`config.mk`:
```
export PLATFORM = asap7
export DESIGN_NAME = fp_operand_loader_flat
export DESIGN_NICKNAME = d
export VERILOG_FILES = /design/src/rtl/fp_operand_loader_pkg.sv /design/src/rtl/fp_operand_loader_if.sv /design/src/rtl/fp_operand_loader_db_edge.sv /design/src/rtl/fp_operand_loader.sv /design/src/flat_wrapper.sv
export SDC_FILE = /design/constraint.sdc
export NUM_CORES = 1
export LEC_CHECK = 0
export BUFFER_PORTS_ARGS = -buffer_cell BUFx2_ASAP7_75t_R
export CORE_ASPECT_RATIO = 1.75
export CORE_UTILIZATION = 59
export CORNER = BC
export CTS_CLUSTER_SIZE = 16
export DETAILED_ROUTE_END_ITERATION = 6
export HOLD_SLACK_MARGIN = 8.0
export PLACE_DENSITY_LB_ADDON = 0.2
export SKIP_CTS_REPAIR_TIMING = 1
export SKIP_LAST_GASP = 1
export SLEW_MARGIN = 30
export SYNTH_ARGS = -nofsm -noshare
export SYNTH_HDL_FRONTEND = slang
export SYNTH_SLANG_ARGS = --single-unit
```
`constraint.sdc`:
```
# times in ps, capacitances in fF
create_clock -name clk_amisha -period 240 [get_ports clk_amisha]
set_input_delay 72 -clock clk_amisha [delete_from_list [all_inputs] [get_ports clk_amisha]]
set_output_delay 72 -clock clk_amisha [all_outputs]
set_load 1 [all_outputs]
```
`src/rtl/fp_operand_loader_pkg.sv`:
```
// Shared definitions for the floating-point operand loader: entry-step
// encoding, operand field widths and the fraction capture rule.
// Optional feature macro: FP_LOADER_HIDDEN_BIT_EN (forces the normalized
// hidden bit into captured fractions).
package fp_operand_loader_pkg;

  localparam int EXP_W   = 4;
  localparam int FRAC_W  = 8;
  localparam int STATE_W = 3;

  // Entry steps; the encoding is also the value shown on the step display.
  typedef enum logic [STATE_W-1:0] {
    ST_F1   = 3'd0,
    ST_E1   = 3'd1,
    ST_F2   = 3'd2,
    ST_E2   = 3'd3,
    ST_DONE = 3'd4
  } state_t;

  // Fraction value stored when an enter event lands in a fraction step.
  function automatic logic [FRAC_W-1:0] capture_frac(input logic [7:0] sw);
`ifdef FP_LOADER_HIDDEN_BIT_EN
    return {1'b1, sw[6:0]};
`else
    return sw;
`endif
  endfunction

endpackage

```
`src/rtl/fp_operand_loader_if.sv`:
```
// Switch/button inputs and operand outputs of the operand loader.
interface fp_operand_loader_if;
  import fp_operand_loader_pkg::*;

  logic [1:0]        btn_amisha;
  logic [7:0]        sw_amisha;
  logic              sign1_amisha;
  logic              sign2_amisha;
  logic [EXP_W-1:0]  exp1_amisha;
  logic [EXP_W-1:0]  exp2_amisha;
  logic [FRAC_W-1:0] frac1_amisha;
  logic [FRAC_W-1:0] frac2_amisha;
  logic              valid_amisha;
  logic [STATE_W-1:0] step_amisha;

  // Board / stimulus side: drives buttons and switches, observes operands.
  modport master (
    output btn_amisha, sw_amisha,
    input  sign1_amisha, sign2_amisha, exp1_amisha, exp2_amisha,
    input  frac1_amisha, frac2_amisha, valid_amisha, step_amisha
  );

  // Loader side.
  modport slave (
    input  btn_amisha, sw_amisha,
    output sign1_amisha, sign2_amisha, exp1_amisha, exp2_amisha,
    output frac1_amisha, frac2_amisha, valid_amisha, step_amisha
  );
endinterface

```
`src/rtl/fp_operand_loader_db_edge.sv`:
```
// One pushbutton conditioner: 2-flop synchronizer, counting debouncer and a
// single-clock press pulse on the rising edge of the debounced level.
// The level flips on the 2^DB_W-th consecutive clock of disagreement; any
// clock of agreement clears the count.
module db_edge #(
  parameter int DB_W = 20
) (
  input  logic clk,
  input  logic rst,
  input  logic btn_raw,
  output logic press
);

  logic            sync1_r;
  logic            sync2_r;
  logic            level_r;
  logic            press_r;
  logic [DB_W-1:0] count_r;
  logic            differ_s;
  logic            accept_s;

  // Disagreement detect and end-of-interval decode.
  always_comb begin
    differ_s = sync2_r ^ level_r;
    accept_s = differ_s && (count_r == {DB_W{1'b1}});
  end

  // Two-flop synchronizer for the asynchronous button.
  always_ff @(posedge clk or posedge rst) begin
    if (rst) begin
      sync1_r <= 1'b0;
      sync2_r <= 1'b0;
    end else begin
      sync1_r <= btn_raw;
      sync2_r <= sync1_r;
    end
  end

  // Debounce counter, accepted level and press pulse (pulse aligns with the
  // first clock the debounced level reads 1).
  always_ff @(posedge clk or posedge rst) begin
    if (rst) begin
      count_r <= {DB_W{1'b0}};
      level_r <= 1'b0;
      press_r <= 1'b0;
    end else if (!differ_s) begin
      count_r <= {DB_W{1'b0}};
      press_r <= 1'b0;
    end else if (accept_s) begin
      count_r <= {DB_W{1'b0}};
      level_r <= sync2_r;
      press_r <= sync2_r;
    end else begin
      count_r <= count_r + DB_W'(1);
      press_r <= 1'b0;
    end
  end

  assign press = press_r;

endmodule

```
`src/rtl/fp_operand_loader.sv`:
```
// Floating-point operand loader: two debounced buttons (enter, clear) walk
// a four-step entry FSM that captures two sign/exponent/fraction operands
// from the slide switches.
// Optional feature macro: FP_LOADER_HIDDEN_BIT_EN (see package).
module fp_operand_loader
  import fp_operand_loader_pkg::*;
#(
  parameter int DB_W = 20
) (
  input  logic               clk_amisha,
  input  logic               reset_amisha,
  fp_operand_loader_if.slave bus
);

  logic              enter_s;
  logic              clear_s;
  state_t            state_r;
  state_t            next_s;
  logic              valid_r;
  logic              valid_next_s;
  logic              ld_frac1_s;
  logic              ld_exp1_s;
  logic              ld_frac2_s;
  logic              ld_exp2_s;
  logic              sign1_r;
  logic              sign2_r;
  logic [EXP_W-1:0]  exp1_r;
  logic [EXP_W-1:0]  exp2_r;
  logic [FRAC_W-1:0] frac1_r;
  logic [FRAC_W-1:0] frac2_r;

  db_edge #(.DB_W(DB_W)) u_enter (
    .clk     (clk_amisha),
    .rst     (reset_amisha),
    .btn_raw (bus.btn_amisha[0]),
    .press   (enter_s)
  );

  db_edge #(.DB_W(DB_W)) u_clear (
    .clk     (clk_amisha),
    .rst     (reset_amisha),
    .btn_raw (bus.btn_amisha[1]),
    .press   (clear_s)
  );

  // Next step, valid and operand load enables; clear overrides enter.
  always_comb begin
    next_s       = state_r;
    valid_next_s = valid_r;
    ld_frac1_s   = 1'b0;
    ld_exp1_s    = 1'b0;
    ld_frac2_s   = 1'b0;
    ld_exp2_s    = 1'b0;
    if (clear_s) begin
      next_s       = ST_F1;
      valid_next_s = 1'b0;
    end else if (enter_s) begin
      case (state_r)
        ST_F1: begin
          next_s     = ST_E1;
          ld_frac1_s = 1'b1;
        end
        ST_E1: begin
          next_s    = ST_F2;
          ld_exp1_s = 1'b1;
        end
        ST_F2: begin
          next_s     = ST_E2;
          ld_frac2_s = 1'b1;
        end
        ST_E2: begin
          next_s       = ST_DONE;
          ld_exp2_s    = 1'b1;
          valid_next_s = 1'b1;
        end
        ST_DONE: begin
          next_s = ST_DONE;
        end
        default: begin
          next_s       = ST_F1;
          valid_next_s = 1'b0;
        end
      endcase
    end else begin
      next_s = state_r;
    end
  end

  // Step register and registered valid flag.
  always_ff @(posedge clk_amisha or posedge reset_amisha) begin
    if (reset_amisha) begin
      state_r <= ST_F1;
      valid_r <= 1'b0;
    end else begin
      state_r <= next_s;
      valid_r <= valid_next_s;
    end
  end

  // Operand registers; each field holds until its step is entered again.
  always_ff @(posedge clk_amisha or posedge reset_amisha) begin
    if (reset_amisha) begin
      frac1_r <= {FRAC_W{1'b0}};
      sign1_r <= 1'b0;
      exp1_r  <= {EXP_W{1'b0}};
      frac2_r <= {FRAC_W{1'b0}};
      sign2_r <= 1'b0;
      exp2_r  <= {EXP_W{1'b0}};
    end else begin
      if (ld_frac1_s) begin
        frac1_r <= capture_frac(bus.sw_amisha);
      end
      if (ld_exp1_s) begin
        sign1_r <= bus.sw_amisha[7];
        exp1_r  <= bus.sw_amisha[EXP_W-1:0];
      end
      if (ld_frac2_s) begin
        frac2_r <= capture_frac(bus.sw_amisha);
      end
      if (ld_exp2_s) begin
        sign2_r <= bus.sw_amisha[7];
        exp2_r  <= bus.sw_amisha[EXP_W-1:0];
      end
    end
  end

  assign bus.step_amisha  = state_r;
  assign bus.valid_amisha = valid_r;
  assign bus.sign1_amisha = sign1_r;
  assign bus.exp1_amisha  = exp1_r;
  assign bus.frac1_amisha = frac1_r;
  assign bus.sign2_amisha = sign2_r;
  assign bus.exp2_amisha  = exp2_r;
  assign bus.frac2_amisha = frac2_r;

endmodule

```
`src/flat_wrapper.sv`:
```
// flat-port wrapper written by rule: the top's interface ports become plain ports
module fp_operand_loader_flat import fp_operand_loader_pkg::*;
#(
  parameter int DB_W = 20
)
  (clk_amisha, reset_amisha, bus_btn_amisha, bus_sw_amisha, bus_sign1_amisha, bus_sign2_amisha, bus_exp1_amisha, bus_exp2_amisha, bus_frac1_amisha, bus_frac2_amisha, bus_valid_amisha, bus_step_amisha);
  fp_operand_loader_if bus_i ();
  input  logic clk_amisha;
  input  logic reset_amisha;
  input wire logic [$bits(bus_i.btn_amisha)-1:0] bus_btn_amisha;
  input wire logic [$bits(bus_i.sw_amisha)-1:0] bus_sw_amisha;
  output wire logic [$bits(bus_i.sign1_amisha)-1:0] bus_sign1_amisha;
  output wire logic [$bits(bus_i.sign2_amisha)-1:0] bus_sign2_amisha;
  output wire logic [$bits(bus_i.exp1_amisha)-1:0] bus_exp1_amisha;
  output wire logic [$bits(bus_i.exp2_amisha)-1:0] bus_exp2_amisha;
  output wire logic [$bits(bus_i.frac1_amisha)-1:0] bus_frac1_amisha;
  output wire logic [$bits(bus_i.frac2_amisha)-1:0] bus_frac2_amisha;
  output wire logic [$bits(bus_i.valid_amisha)-1:0] bus_valid_amisha;
  output wire logic [$bits(bus_i.step_amisha)-1:0] bus_step_amisha;
  assign bus_i.btn_amisha = bus_btn_amisha;
  assign bus_i.sw_amisha = bus_sw_amisha;
  assign bus_sign1_amisha = bus_i.sign1_amisha;
  assign bus_sign2_amisha = bus_i.sign2_amisha;
  assign bus_exp1_amisha = bus_i.exp1_amisha;
  assign bus_exp2_amisha = bus_i.exp2_amisha;
  assign bus_frac1_amisha = bus_i.frac1_amisha;
  assign bus_frac2_amisha = bus_i.frac2_amisha;
  assign bus_valid_amisha = bus_i.valid_amisha;
  assign bus_step_amisha = bus_i.step_amisha;
  fp_operand_loader #(.DB_W(DB_W)) u_core (.clk_amisha(clk_amisha), .reset_amisha(reset_amisha), .bus(bus_i));
endmodule
```
### Word level (Yosys, flattened, before mapping)

Index checks and enable logic that the tools add are counted.

* bitwise operators: 2
* divide/modulo/power cells: 0
* multipliers: 0
* equality and inequality tests: 7
* shift operators: 0
* reductions and logical operators: 9
* order comparisons: 0
* muxes and demuxes: 26
* add/sub/neg operators: 2

Operators by type and width (number)
* $mux 20: 4
* $add 20x1->20 const B: 2
* $eq 20x20->1 const B: 2
* $mux 1: 18
* $pmux 3 s4: 1
* $eq 3x2->1 const B: 2
* $mux 3: 2
* $reduce_and 2->1: 3
* $reduce_or 4->1: 1
* $eq 3x1->1 const B: 1
* $eq 3x3->1 const B: 1
* $logic_not 3->1: 1
* $logic_and 1x1->1: 2
* $ne 2x1->1 const B: 1
* $pmux 1 s2: 1
* $reduce_bool 2->1: 1
* $reduce_or 2->1: 1
* $xor 1x1->1: 2

* memories kept: 0
* latch bits: 0
* input bits: 12
* memory bits (writable): 0
* logic and storage cells: 64
* output and inout port bits: 30
* bits in registers: 78
* bits in read-only memories: 0

### Logic depth before layout (Yosys ltp)

Gate-level depths: netlist (run 1).

* depth after elaboration: 5
* depth in mapped cells: 6
* gate-level depth less buffers: 4

### By module

From an unflattened synthesis (run 1), not the netlist that was laid out.

* cells, all modules: 331
* area, all modules: 53.100 um2

Modules (own cells, without submodules)
* db_edge: instances 2, area each 16.169 um2, sequential area each 9.098 um2, cells each 94
* fp_operand_loader: instances 1, area each 20.762 um2, sequential area each 11.372 um2, cells each 143

### Worst setup path after synthesis (run 1)

OpenSTA, ideal clock, no wires.

* kind: flip-flop to flip-flop
* start point: reg u_core.u_enter.count_r[0]
* end point: reg u_core.u_enter.press_r, in the netlist u_core.u_enter.press
* data required time: 225.4 ps
* slack: 49.4 ps
* period minus slack after synthesis: 190.6 ps
* cell stages (with the launch flop): 6
* arrival: 175.9 ps
* library setup time: 14.6 ps
* buffers on the path: 1
* path through: DFFASRHQNx1 > OR5x1 > OR4x1 > BUFx6f > OR5x1 > INVx2

* word-level cells in the longest chain between the ends: 4

RTL lines
* start, declared: line fp_operand_loader_db_edge.sv:18 `logic [DB_W-1:0] count_r;`
* start signal, assigned: line fp_operand_loader_db_edge.sv:43 `count_r <= {DB_W{1'b0}};`
* start signal, assigned: line fp_operand_loader_db_edge.sv:47 `count_r <= {DB_W{1'b0}};`
* start signal, assigned: line fp_operand_loader_db_edge.sv:50 `count_r <= {DB_W{1'b0}};`
* $eq 20x20->1: line fp_operand_loader_db_edge.sv:25 `accept_s = differ_s && (count_r == {DB_W{1'b1}});`
* $logic_and 1x1->1: line fp_operand_loader_db_edge.sv:25
* $mux 1: line fp_operand_loader_db_edge.sv:49 `end else if (accept_s) begin`
* $mux 1: line fp_operand_loader_db_edge.sv:46 `end else if (!differ_s) begin`
* end signal, assigned: line fp_operand_loader_db_edge.sv:52 `press_r <= sync2_r;`
* end, declared: line fp_operand_loader_db_edge.sv:17 `logic press_r;`

Every way passes these cells.
A chain may end at the register's enable or synchronous reset.

### Worst setup path in the final report (run 1)

* start point: reg u_core.state_r[1], in the netlist u_core.bus.step_amisha[1]
* end point: out bus_step_amisha[1]

RTL lines
* start, declared: line fp_operand_loader.sv:17 `state_t state_r;`
* start signal, assigned: line fp_operand_loader.sv:95 `state_r <= next_s;`
* end, declared: line flat_wrapper.sv:19 `output wire logic [$bits(bus_i.step_amisha)-1:0] bus_step_amisha;`

No word-level cell between the ends.

==> flow_summary.json, run 1 <==
{
  "synth_cell_types": 28,
  "via_count": 3408,
  "syn_area_sq_um": 53.5,
  "cp_slowest_cell": "DFFASRHQNx1",
  "final_util": 0.720,
  "overflow": 0,
  "initial_core_util": 0.605,
  "p_seq_frac": 0.427,
  "drt_iter0_drc": 50,
  "hpwl_microns": 620,
  "fin_crit_ps": 215,
  "powerDensity_mw_per_mm2": 10400,
  "fin_ws_ps": 24.8,
  "rows": 46,
  "fin_nets": 472,
  "port_buffers": 41,
  "pin_count": 42,
  "cpLargestDelayFamily": "flip-flops",
  "grt_setup_unrepaired": "no",
  "pre_cts_slack_ps": 39.6,
  "die_h_microns": 14.6,
  "synth_seq_cells": 78,
  "synth_common_cells": "78 x DFFASRHQNx1, 41 x INVx1, 41 x NAND2x1",
  "ys_warn_count": 1,
  "synth_area_leaders": "DFFASRHQNx1 55%, NAND2x1 6.7%, OA21x2 6.1%",
  "p_comb_frac": 0.064,
  "tns_ps": 0,
  "cts_tree": "built",
  "grt_max_degree": 29,
  "clkSlewWorstSetupHoldPaths_ps": 18,
  "swShare": 0.302,
  "synth_top_area_frac": 0.552,
  "fp.dieW_microns": 9.20,
  "die_area_sq_um": 134,
  "wl_microns": 846,
  "cp_num_buf_inv": 2,
  "clkPwrFrac": 0.509,
  "core-area_sq_um": 88.5,
  "synth_flop_cell": "DFFASRHQNx1",
  "root_buffer": "BUFx4",
  "grt_pass1_vias": 3267,
  "layout-drive-gt1-share": 0.299,
  "tightest_slew_ps": 106,
  "hold_path.class": "in2reg",
  "wl_per_cell_microns": 1.52,
  "placed_area_sq_um": 61.9,
  "syn_inst": 340,
  "final_antenna_net_count": 0,
  "n_antenna_cell": 0,
  "status": "completed",
  "min_period_over_period": 0.897,
  "gp_congestion": 0.532,
  "ys_seq_area_frac": 0.552,
  "skew_ps": 2.98,
  "hold_viol": 0,
  "cp_cell_sequence": "INVx1 -> BUFx2",
  "p_sw_mw": 0.201,
  "endpoint_kind": "primary output",
  "fin_cells": 557,
  "path_max_fanout": 6,
  "fmax_mhz": 4650,
  "clock_latency_ps": 47,
  "cp.required_ps": 168,
  "drv_slew": 0,
  "synth_most_common_cell": "DFFASRHQNx1",
  "fin_area_sq_um": 63.7,
  "syn2layout_area_growth_pct": 19.0,
  "viasPerCell": 6.12,
  "grtUsageTotal": 0.0824,
  "peakVddDrop_mv": 3.02,
  "cpPeakStageDelay_ps": 55,
  "clock_sinks": 78,
  "worstSetupStartpointType": "flop",
  "setup_viol": 0,
  "slew_headroom": 0.670,
  "p_leak_nw": 28.1,
  "path_class": "reg2out",
  "dpl.cell_count": 541,
  "avgSynthCellArea_sq_um": 0.157,
  "synthArstFlopShare": 1.00,
  "firstDrtPassIters": 2,
  "power_mw": 0.665,
  "grt_pass1_wl_microns": 1440,
  "drc": 0,
  "whs_ps": 22.5,
  "synth_largest_area_cell": "DFFASRHQNx1",
  "cts_buffers": 9,
  "p_int_mw": 0.465,
  "clk_path_buf_depth": 2,
  "cp.arrival_ps": 143,
  "htree_levels": 3,
  "max_cap_violations": 0
}
power by group through the flow:
stage	clock network [mW]	logic, mW	registers, mW
after floorplan	0	0.0326	0.292
after global placement	0	0.0419	0.292
after detailed placement	0	0.0420	0.292
after CTS	0.341	0.0421	0.284
after global routing	0.355	0.0457	0.284
final	0.338	0.0426	0.284
final timing paths:
kind                                                 from                         end  slack [ps]  cells past startpoint
worst max-delay path            u_core.bus.step_amisha[1]          bus_step_amisha[1]          25                      2
worst min-delay path                    bus_btn_amisha[0]      u_core.u_enter.sync1_r          23                      1
worst max register to register  u_core.u_enter.count_r[0]        u_core.u_enter.press          36                      4
worst min register to register     u_core.u_clear.sync1_r      u_core.u_clear.sync2_r          30                      1
max in group asynchronous                    reset_amisha  u_core.bus.frac1_amisha[3]         134                      3
min in group asynchronous                    reset_amisha  u_core.u_enter.count_r[15]          40                      2
routing by layer:
layer | track usage | wire length, microns | vias up
M7 | 0 | 0 | -
M6 | 0 | 0 | 0
M5 | 0.0293 | 24 | 0
M4 | 0.0234 | 59 | 25
M3 | 0.177 | 459 | 182
M2 | 0.172 | 303 | 1903
M1 | - | - | 1298
placed cells by master, fill, tap and decap left out, types with 2 or more instances in the layout:
cell type and instances:
OAI21x1 16, AO21x1 4, AND3x1 22, BUFx2 42, NAND2x1 41, OA21x2 32
OR4x2 2, TIEHIx1 78, INVx2 2, XOR2x2 9, OR5x1 8, AND2x2 15
INVx1 40, OR3x1 14, BUFx4 9, AOI21x1 2, DFFASRHQNx1 78, NOR3x1 5
OR2x2 4, OR4x1 15, BUFx8 4, BUFx3 7, OA211x2 7
worst reg2reg max path, stage delays in order (launching register included):
cell and delay, ps:
DFFASRHQNx1 58, OR5x1 42, OR4x1 46, OR5x1 40, INVx2 6
cells by family (layout without fill, tap and decap cells):
kind of cell | after synthesis | in the layout | synth area share
buffers and inverters | 59 | 107 | 0.0624
other | 1 | 78 | 0.000817
AOI/OAI and AO/OA | 62 | 62 | 0.124
DFF | 78 | 78 | 0.552
xor gates and xnor gates | 10 | 10 | 0.0300
and+or+nand+nor | 130 | 130 | 0.230
cell type report:
cell class	count	area, sq um
inverter	42	1.87
sequential	78	29.6
tap	92	2.68
tie	78	3.41
clock inverter	2	0.160
fill	448	24.8
clock buffer	14	1.69
timing repair buffer	49	3.75
multi-input combinational	202	20.6
registers in the layout, indices dropped and copies added, names as in the netlist:
name                     cells
u_core.u_clear.sync2_r       1
u_core.u_clear.press         1
u_core.u_clear.sync1_r       1
u_core.bus.frac1_amisha      8
u_core.u_enter.sync1_r       1
u_core.bus.step_amisha       3
u_core.u_enter.count_r      20
u_core.u_clear.count_r      20
u_core.bus.exp2_amisha       4
u_core.u_clear.level_r       1
u_core.u_enter.sync2_r       1
u_core.u_enter.press         1
u_core.bus.sign2_amisha      1
u_core.bus.frac2_amisha      8
u_core.u_enter.level_r       1
u_core.bus.sign1_amisha      1
u_core.bus.exp1_amisha       4
u_core.bus.valid_amisha      1
(Power assumes the default switching activity.)
==> run 2: changes to the inputs <==
- SYNTH_HIERARCHICAL: unset -> 1
- SYNTH_MINIMUM_KEEP_SIZE: unset -> 0
==> run 2 against run 1 <==
  * Wire length up 0.24%
  * Global-route usage about the same
  * Hold slack worse by 0.59 ps
  * Combinational power up 1%
  * Largest cell class unchanged
  * Cell count down 2.7%
  * Largest power group unchanged
  * Synthesized cell count down 2.6%
==> flow_summary.json, run 2 <==
{
  "synth_flop_cell": "DFFASRHQNx1",
  "pin_count": 42,
  "final_util": 0.707,
  "root_buffer": "BUFx4",
  "wl_per_cell_microns": 1.56,
  "overflow": 0,
  "clkSlewWorstSetupHoldPaths_ps": 17,
  "rows": 46,
  "grt_pass1_wl_microns": 1420,
  "via_count": 3361,
  "grt_pass1_vias": 3109,
  "worstSetupStartpointType": "flop",
  "layout-drive-gt1-share": 0.296,
  "synth_seq_cells": 78,
  "clock_sinks": 78,
  "clkPwrFrac": 0.538,
  "pre_cts_slack_ps": 42.0,
  "fin_nets": 457,
  "cp.required_ps": 168,
  "htree_levels": 3,
  "synth_cell_types": 30,
  "syn_inst": 331,
  "peakVddDrop_mv": 3.17,
  "n_fill_cell": 452,
  "synth_common_cells": "78 x DFFASRHQNx1, 43 x NAND2x1, 40 x INVx1",
  "synth_most_common_cell": "DFFASRHQNx1",
  "cp.arrival_ps": 149,
  "fp.dieW_microns": 9.17,
  "firstDrtPassIters": 4,
  "hold_path.class": "in2reg",
  "p_leak_nw": 26.9,
  "tightest_slew_ps": 148,
  "clk_path_buf_depth": 2,
  "p_sw_mw": 0.200,
  "syn_area_sq_um": 53.1,
  "fmax_mhz": 4520,
  "drt_iter0_drc": 96,
  "core-area_sq_um": 88.5,
  "die_area_sq_um": 133,
  "ys_seq_area_frac": 0.557,
  "reg.largest.list": "u_core/u_clear/count_r x20, u_core/u_enter/count_r x20",
  "path_max_fanout": 8,
  "synth_top_area_frac": 0.557,
  "fin_ws_ps": 18.7,
  "hpwl_microns": 622,
  "fin_cells": 542,
  "fin_crit_ps": 221,
  "cts_buffers": 9,
  "drv_slew": 0,
  "initial_core_util": 0.600,
  "min_period_over_period": 0.922,
  "port_buffers": 41,
  "grt_max_degree": 25,
  "die_h_microns": 14.5,
  "skew_ps": 2.77,
  "synth_largest_area_cell": "DFFASRHQNx1",
  "final_cell_mix": "78 x DFFASRHQNx1, 78 x TIEHIx1, 43 x NAND2x1, 42 x BUFx2, 40 x INVx1",
  "tns_ps": 0,
  "wl_microns": 848,
  "setup_viol": 0,
  "final_antenna_net_count": 0,
  "whs_ps": 21.9,
  "grtUsageTotal": 0.0822,
  "status": "completed",
  "ys_warn_count": 35,
  "synthArstFlopShare": 1.00,
  "avgSynthCellArea_sq_um": 0.160,
  "grt_setup_unrepaired": "no",
  "max_cap_violations": 0,
  "slew_headroom": 0.536,
  "path_class": "reg2out",
  "n_antenna_cell": 0,
  "powerDensity_mw_per_mm2": 11300,
  "syn2layout_area_growth_pct": 17.8,
  "cts_tree": "built",
  "dpl.cell_count": 526,
  "synth_area_leaders": "DFFASRHQNx1 56%, NAND2x1 7.1%, OA21x2 5.4%",
  "p_seq_frac": 0.401,
  "gp_congestion": 0.534,
  "p_comb_frac": 0.061,
  "clock_latency_ps": 47,
  "hold_viol": 0,
  "swShare": 0.283,
  "endpoint_kind": "primary output",
  "drc": 0,
  "p_int_mw": 0.508,
  "viasPerCell": 6.20
}
## run 2: final timing paths
path,startpoint,to,slack [ps],cells past startpoint
setup / recovery,u_core/bus.step_amisha[0],bus_step_amisha[0],19,2
hold / removal,bus_btn_amisha[0],u_core/u_enter/sync1_r,22,1
setup reg to reg,u_core/u_clear/count_r[4],u_core/u_clear/count_r[18],37,4
hold reg to reg,u_core/u_clear/sync1_r,u_core/u_clear/sync2_r,31,1
max in group asynchronous,reset_amisha,u_core/bus.frac2_amisha[5],137,3
min in group asynchronous,reset_amisha,u_core/bus.step_amisha[1],47,2
## run 2: cells by family after synthesis
family	Yosys count	share of synthesized area
compound gates	71	0.147
flops	78	0.557
buf+inv	57	0.0703
simple gates	116	0.206
xor+xnor	6	0.0181
other cells	3	0.00247
## run 2: layout make-up
class / count / area, sq um / area share
Timing Repair Buffer: 44 / 3.31 / 0.0529
Sequential cell: 78 / 29.6 / 0.473
Multi-Input combinational cell: 193 / 19.7 / 0.314
Tap cell: 92 / 2.68 / 0.0429
Clock inverter: 1 / 0.0729 / 0.00117
Inverter: 41 / 1.81 / 0.0289
Clock buffer: 15 / 2.04 / 0.0326
Tie cell: 78 / 3.41 / 0.0545
## run 2: metrics by stage
stage                     instance area (sq um)  total power, mW
after global placement                     60.4            0.334
after CTS                                  62.6            0.711
after global routing                       62.6            0.729
final                                      62.6            0.709
after detailed placement                   60.4            0.335
after floorplan                            56.4            0.325
## run 2: per-layer routing
layer	vias up	part of all wire	track usage	wire, microns
M6	0	0	0	0
M4	24	0.054	0.0217	46
M2	1927	0.35	0.167	301
M7	-	0	0	0
M1	1257	-	-	-
M3	153	0.56	0.180	476
M5	0	0.028	0.0317	24
## run 2: power by group through the flow
stage / logic (mW) / clock network (mW) / registers (mW)
6_report: 0.0432 / 0.381 / 0.284
5_1_grt: 0.0461 / 0.399 / 0.284
4_1_cts: 0.0429 / 0.384 / 0.284
3_5_place_dp: 0.0428 / 0 / 0.292
3_3_place_gp: 0.0425 / 0 / 0.292
2_1_floorplan: 0.0338 / 0 / 0.292
## run 2: critical path, stage by stage, from the launching register on
cell,delay [ps]
DFFASRHQNx1,66
INVx1,18
BUFx2,17
==> run 3: changes to the inputs <==
- ABC_AREA: unset -> 1
- CORE_UTILIZATION: 59 -> 60
- SYNTH_HIERARCHICAL: 1 -> unset
- SYNTH_MINIMUM_KEEP_SIZE: 0 -> unset
==> run 3 against run 2 <==
  * Sequential cell count stayed put
  * Cell count grew 15%
  * Wire length rose by 5.5%
  * Combinational power grew 9.7%
  * Sequential power about the same
  * Synthesized area is 9.3% higher
  * Final area up 9.4%
  * Maximum frequency increased by 3.9%
  * Clock power down 14%
  * Non-clock buffer count stayed put
  * Global-route usage is 0.12 points higher
  * Via count grew 5.1%
  * Critical endpoint unchanged
==> flow_summary.json, run 3 <==
{
  "synthArstFlopShare": 1.00,
  "hpwl_microns": 712,
  "clock_sinks": 78,
  "syn2layout_area_growth_pct": 17.9,
  "cts_buffers": 9,
  "p_leak_nw": 29.4,
  "syn_inst": 402,
  "layout_commonest_cell": "NOR2x1",
  "drc": 0,
  "clock_latency_ps": 48,
  "wl_m2_microns": 292,
  "clkSlewWorstSetupHoldPaths_ps": 19,
  "synth_flop_cell": "DFFASRHQNx1",
  "fp.dieW_microns": 9.44,
  "m3_length_microns": 507,
  "synth_common_cells": "79 x NOR2x1, 78 x DFFASRHQNx1, 55 x INVx1",
  "htree_levels": 3,
  "viasPerCell": 5.65,
  "via_count": 3534,
  "cts_tree": "built",
  "peakVddDrop_mv": 3.60,
  "ys_seq_area_frac": 0.509,
  "grt_pass1_wl_microns": 1540,
  "overflow": 0,
  "synth_cell_types": 28,
  "n_antenna_cell": 0,
  "path_max_fanout": 5,
  "final_antenna_net_count": 0,
  "max_cap_violations": 0,
  "hold_path.class": "in2reg",
  "synth_seq_cells": 78,
  "path_class": "reg2out",
  "min_period_over_period": 0.888,
  "synth_area_leaders": "DFFASRHQNx1 51%, NOR2x1 12%, NAND2x1 6.3%",
  "pin_count": 42,
  "root_buffer": "BUFx4",
  "endpoint_kind": "primary output",
  "wl_microns": 895,
  "wl_per_cell_microns": 1.43,
  "skew_ps": 3.52,
  "die_h_microns": 15.0,
  "fin_crit_ps": 213,
  "tightest_slew_ps": 112,
  "port_buffers": 41,
  "layout-drive-gt1-share": 0.205,
  "cp.required_ps": 168,
  "die_area_sq_um": 142,
  "grtUsageTotal": 0.0833,
  "avgSynthCellArea_sq_um": 0.144,
  "status": "completed",
  "synth_most_common_cell": "NOR2x1",
  "grt_max_degree": 26,
  "fmax_mhz": 4690,
  "final_cell_mix": "79 x NOR2x1, 78 x DFFASRHQNx1, 78 x TIEHIx1, 54 x INVx1",
  "slew_headroom": 0.651,
  "ys_warn_count": 1,
  "drt_iter0_drc": 47,
  "syn_area_sq_um": 58.1,
  "clk_path_buf_depth": 2,
  "whs_ps": 21.9,
  "grt_setup_unrepaired": "no",
  "core-area_sq_um": 93.9,
  "rows": 47,
  "firstDrtPassIters": 4,
  "cp.arrival_ps": 141,
  "drv_slew": 0,
  "gp_congestion": 0.533,
  "worstSetupStartpointType": "flop",
  "tns_ps": 0,
  "synth_top_area_frac": 0.509,
  "synth_largest_area_cell": "DFFASRHQNx1",
  "initial_core_util": 0.618,
  "wl_m4_microns": 70,
  "reg.largest.list": "u_core.u_clear.count_r x20, u_core.u_enter.count_r x20",
  "fin_nets": 538,
  "grt_pass1_vias": 3508,
  "setup_viol": 0,
  "hold_viol": 0,
  "powerDensity_mw_per_mm2": 9580
}
==> run 3: cell types whose count changed in the layout (fill, tap and decap cells not counted), sizes merged, moves of 9 or more <==
cell / change
OR3: -14
NOR2: +82
OR4: -15
OA21: -20
OA211: -12
OAI21: -9
AO21: +34
INV: +21
==> run 3: worst paths after layout <==
check	start	to	slack (ps)	depth (start not counted)
setup reg to reg	u_core.u_clear.count_r[0]	u_core.u_clear.count_r[17]	53	7
max in group asynchronous	reset_amisha	u_core.u_enter.count_r[7]	149	3
hold / removal	bus_btn_amisha[0]	u_core.u_enter.sync1_r	22	1
setup / recovery	u_core.bus.step_amisha[0]	bus_step_amisha[0]	27	2
min in group asynchronous	reset_amisha	u_core.bus.frac1_amisha[0]	32	2
hold reg to reg	u_core.u_clear.sync1_r	u_core.u_clear.sync2_r	31	1
==> run 3: final cells by class <==
class	instances	area, sq um
Timing Repair Buffer	44	3.31
Multi-Input combinational cell	256	25.0
Clock inverter	4	0.350
Sequential cell	78	29.6
Fill cell	492	25.4
Inverter	59	2.68
Tie cell	78	3.41
Tap cell	94	2.74
Clock buffer	12	1.40
==> run 3: worst max-delay path, cell delays in order, from the launching register on <==
cell         delay [ps]
DFFASRHQNx1          53
INVx1                22
BUFx2                19
==> run 3: power by group <==
group          internal (mW)  total [mW]  switching, mW
Sequential             0.278       0.282        0.00474
Clock                  0.152       0.326          0.173
Combinational         0.0118      0.0474         0.0356
==> run 3: per-stage QoR <==
step                       util  total power, mW  instance area (sq um)  cells  worst slack, ps
final                     0.729            0.656                   68.5    625             26.9
after global routing      0.729            0.676                   68.5    625             22.6
after CTS                 0.729            0.659                   68.5    625             26.5
after detailed placement  0.711            0.338                   66.7    609             57.9
after global placement    0.711            0.337                   66.7    609             61.9
after floorplan               -            0.327                   61.4    479             27.3
==> run 3: kinds of logic (layout without fill, tap and decap cells) <==
kind of cell | Yosys count | in the layout | synth area share
AOI/OAI and AO/OA | 64 | 64 | 0.108
DFF | 78 | 78 | 0.509
other | 1 | 78 | 0.000753
and+or+nand+nor | 189 | 189 | 0.314
buffers and inverters | 67 | 119 | 0.0593
xor gates and xnor gates | 3 | 3 | 0.00829
==> run 3: layer usage <==
| layer | global-route usage | part of all wire | vias to the layer above |
|---|---|---|---|
| M7 | 0 | 0 | - |
| M1 | - | - | 1414 |
| M6 | 0 | 0 | 0 |
| M4 | 0.0218 | 0.078 | 27 |
| M3 | 0.192 | 0.57 | 170 |
| M2 | 0.161 | 0.33 | 1923 |
| M5 | 0.0288 | 0.027 | 0 |
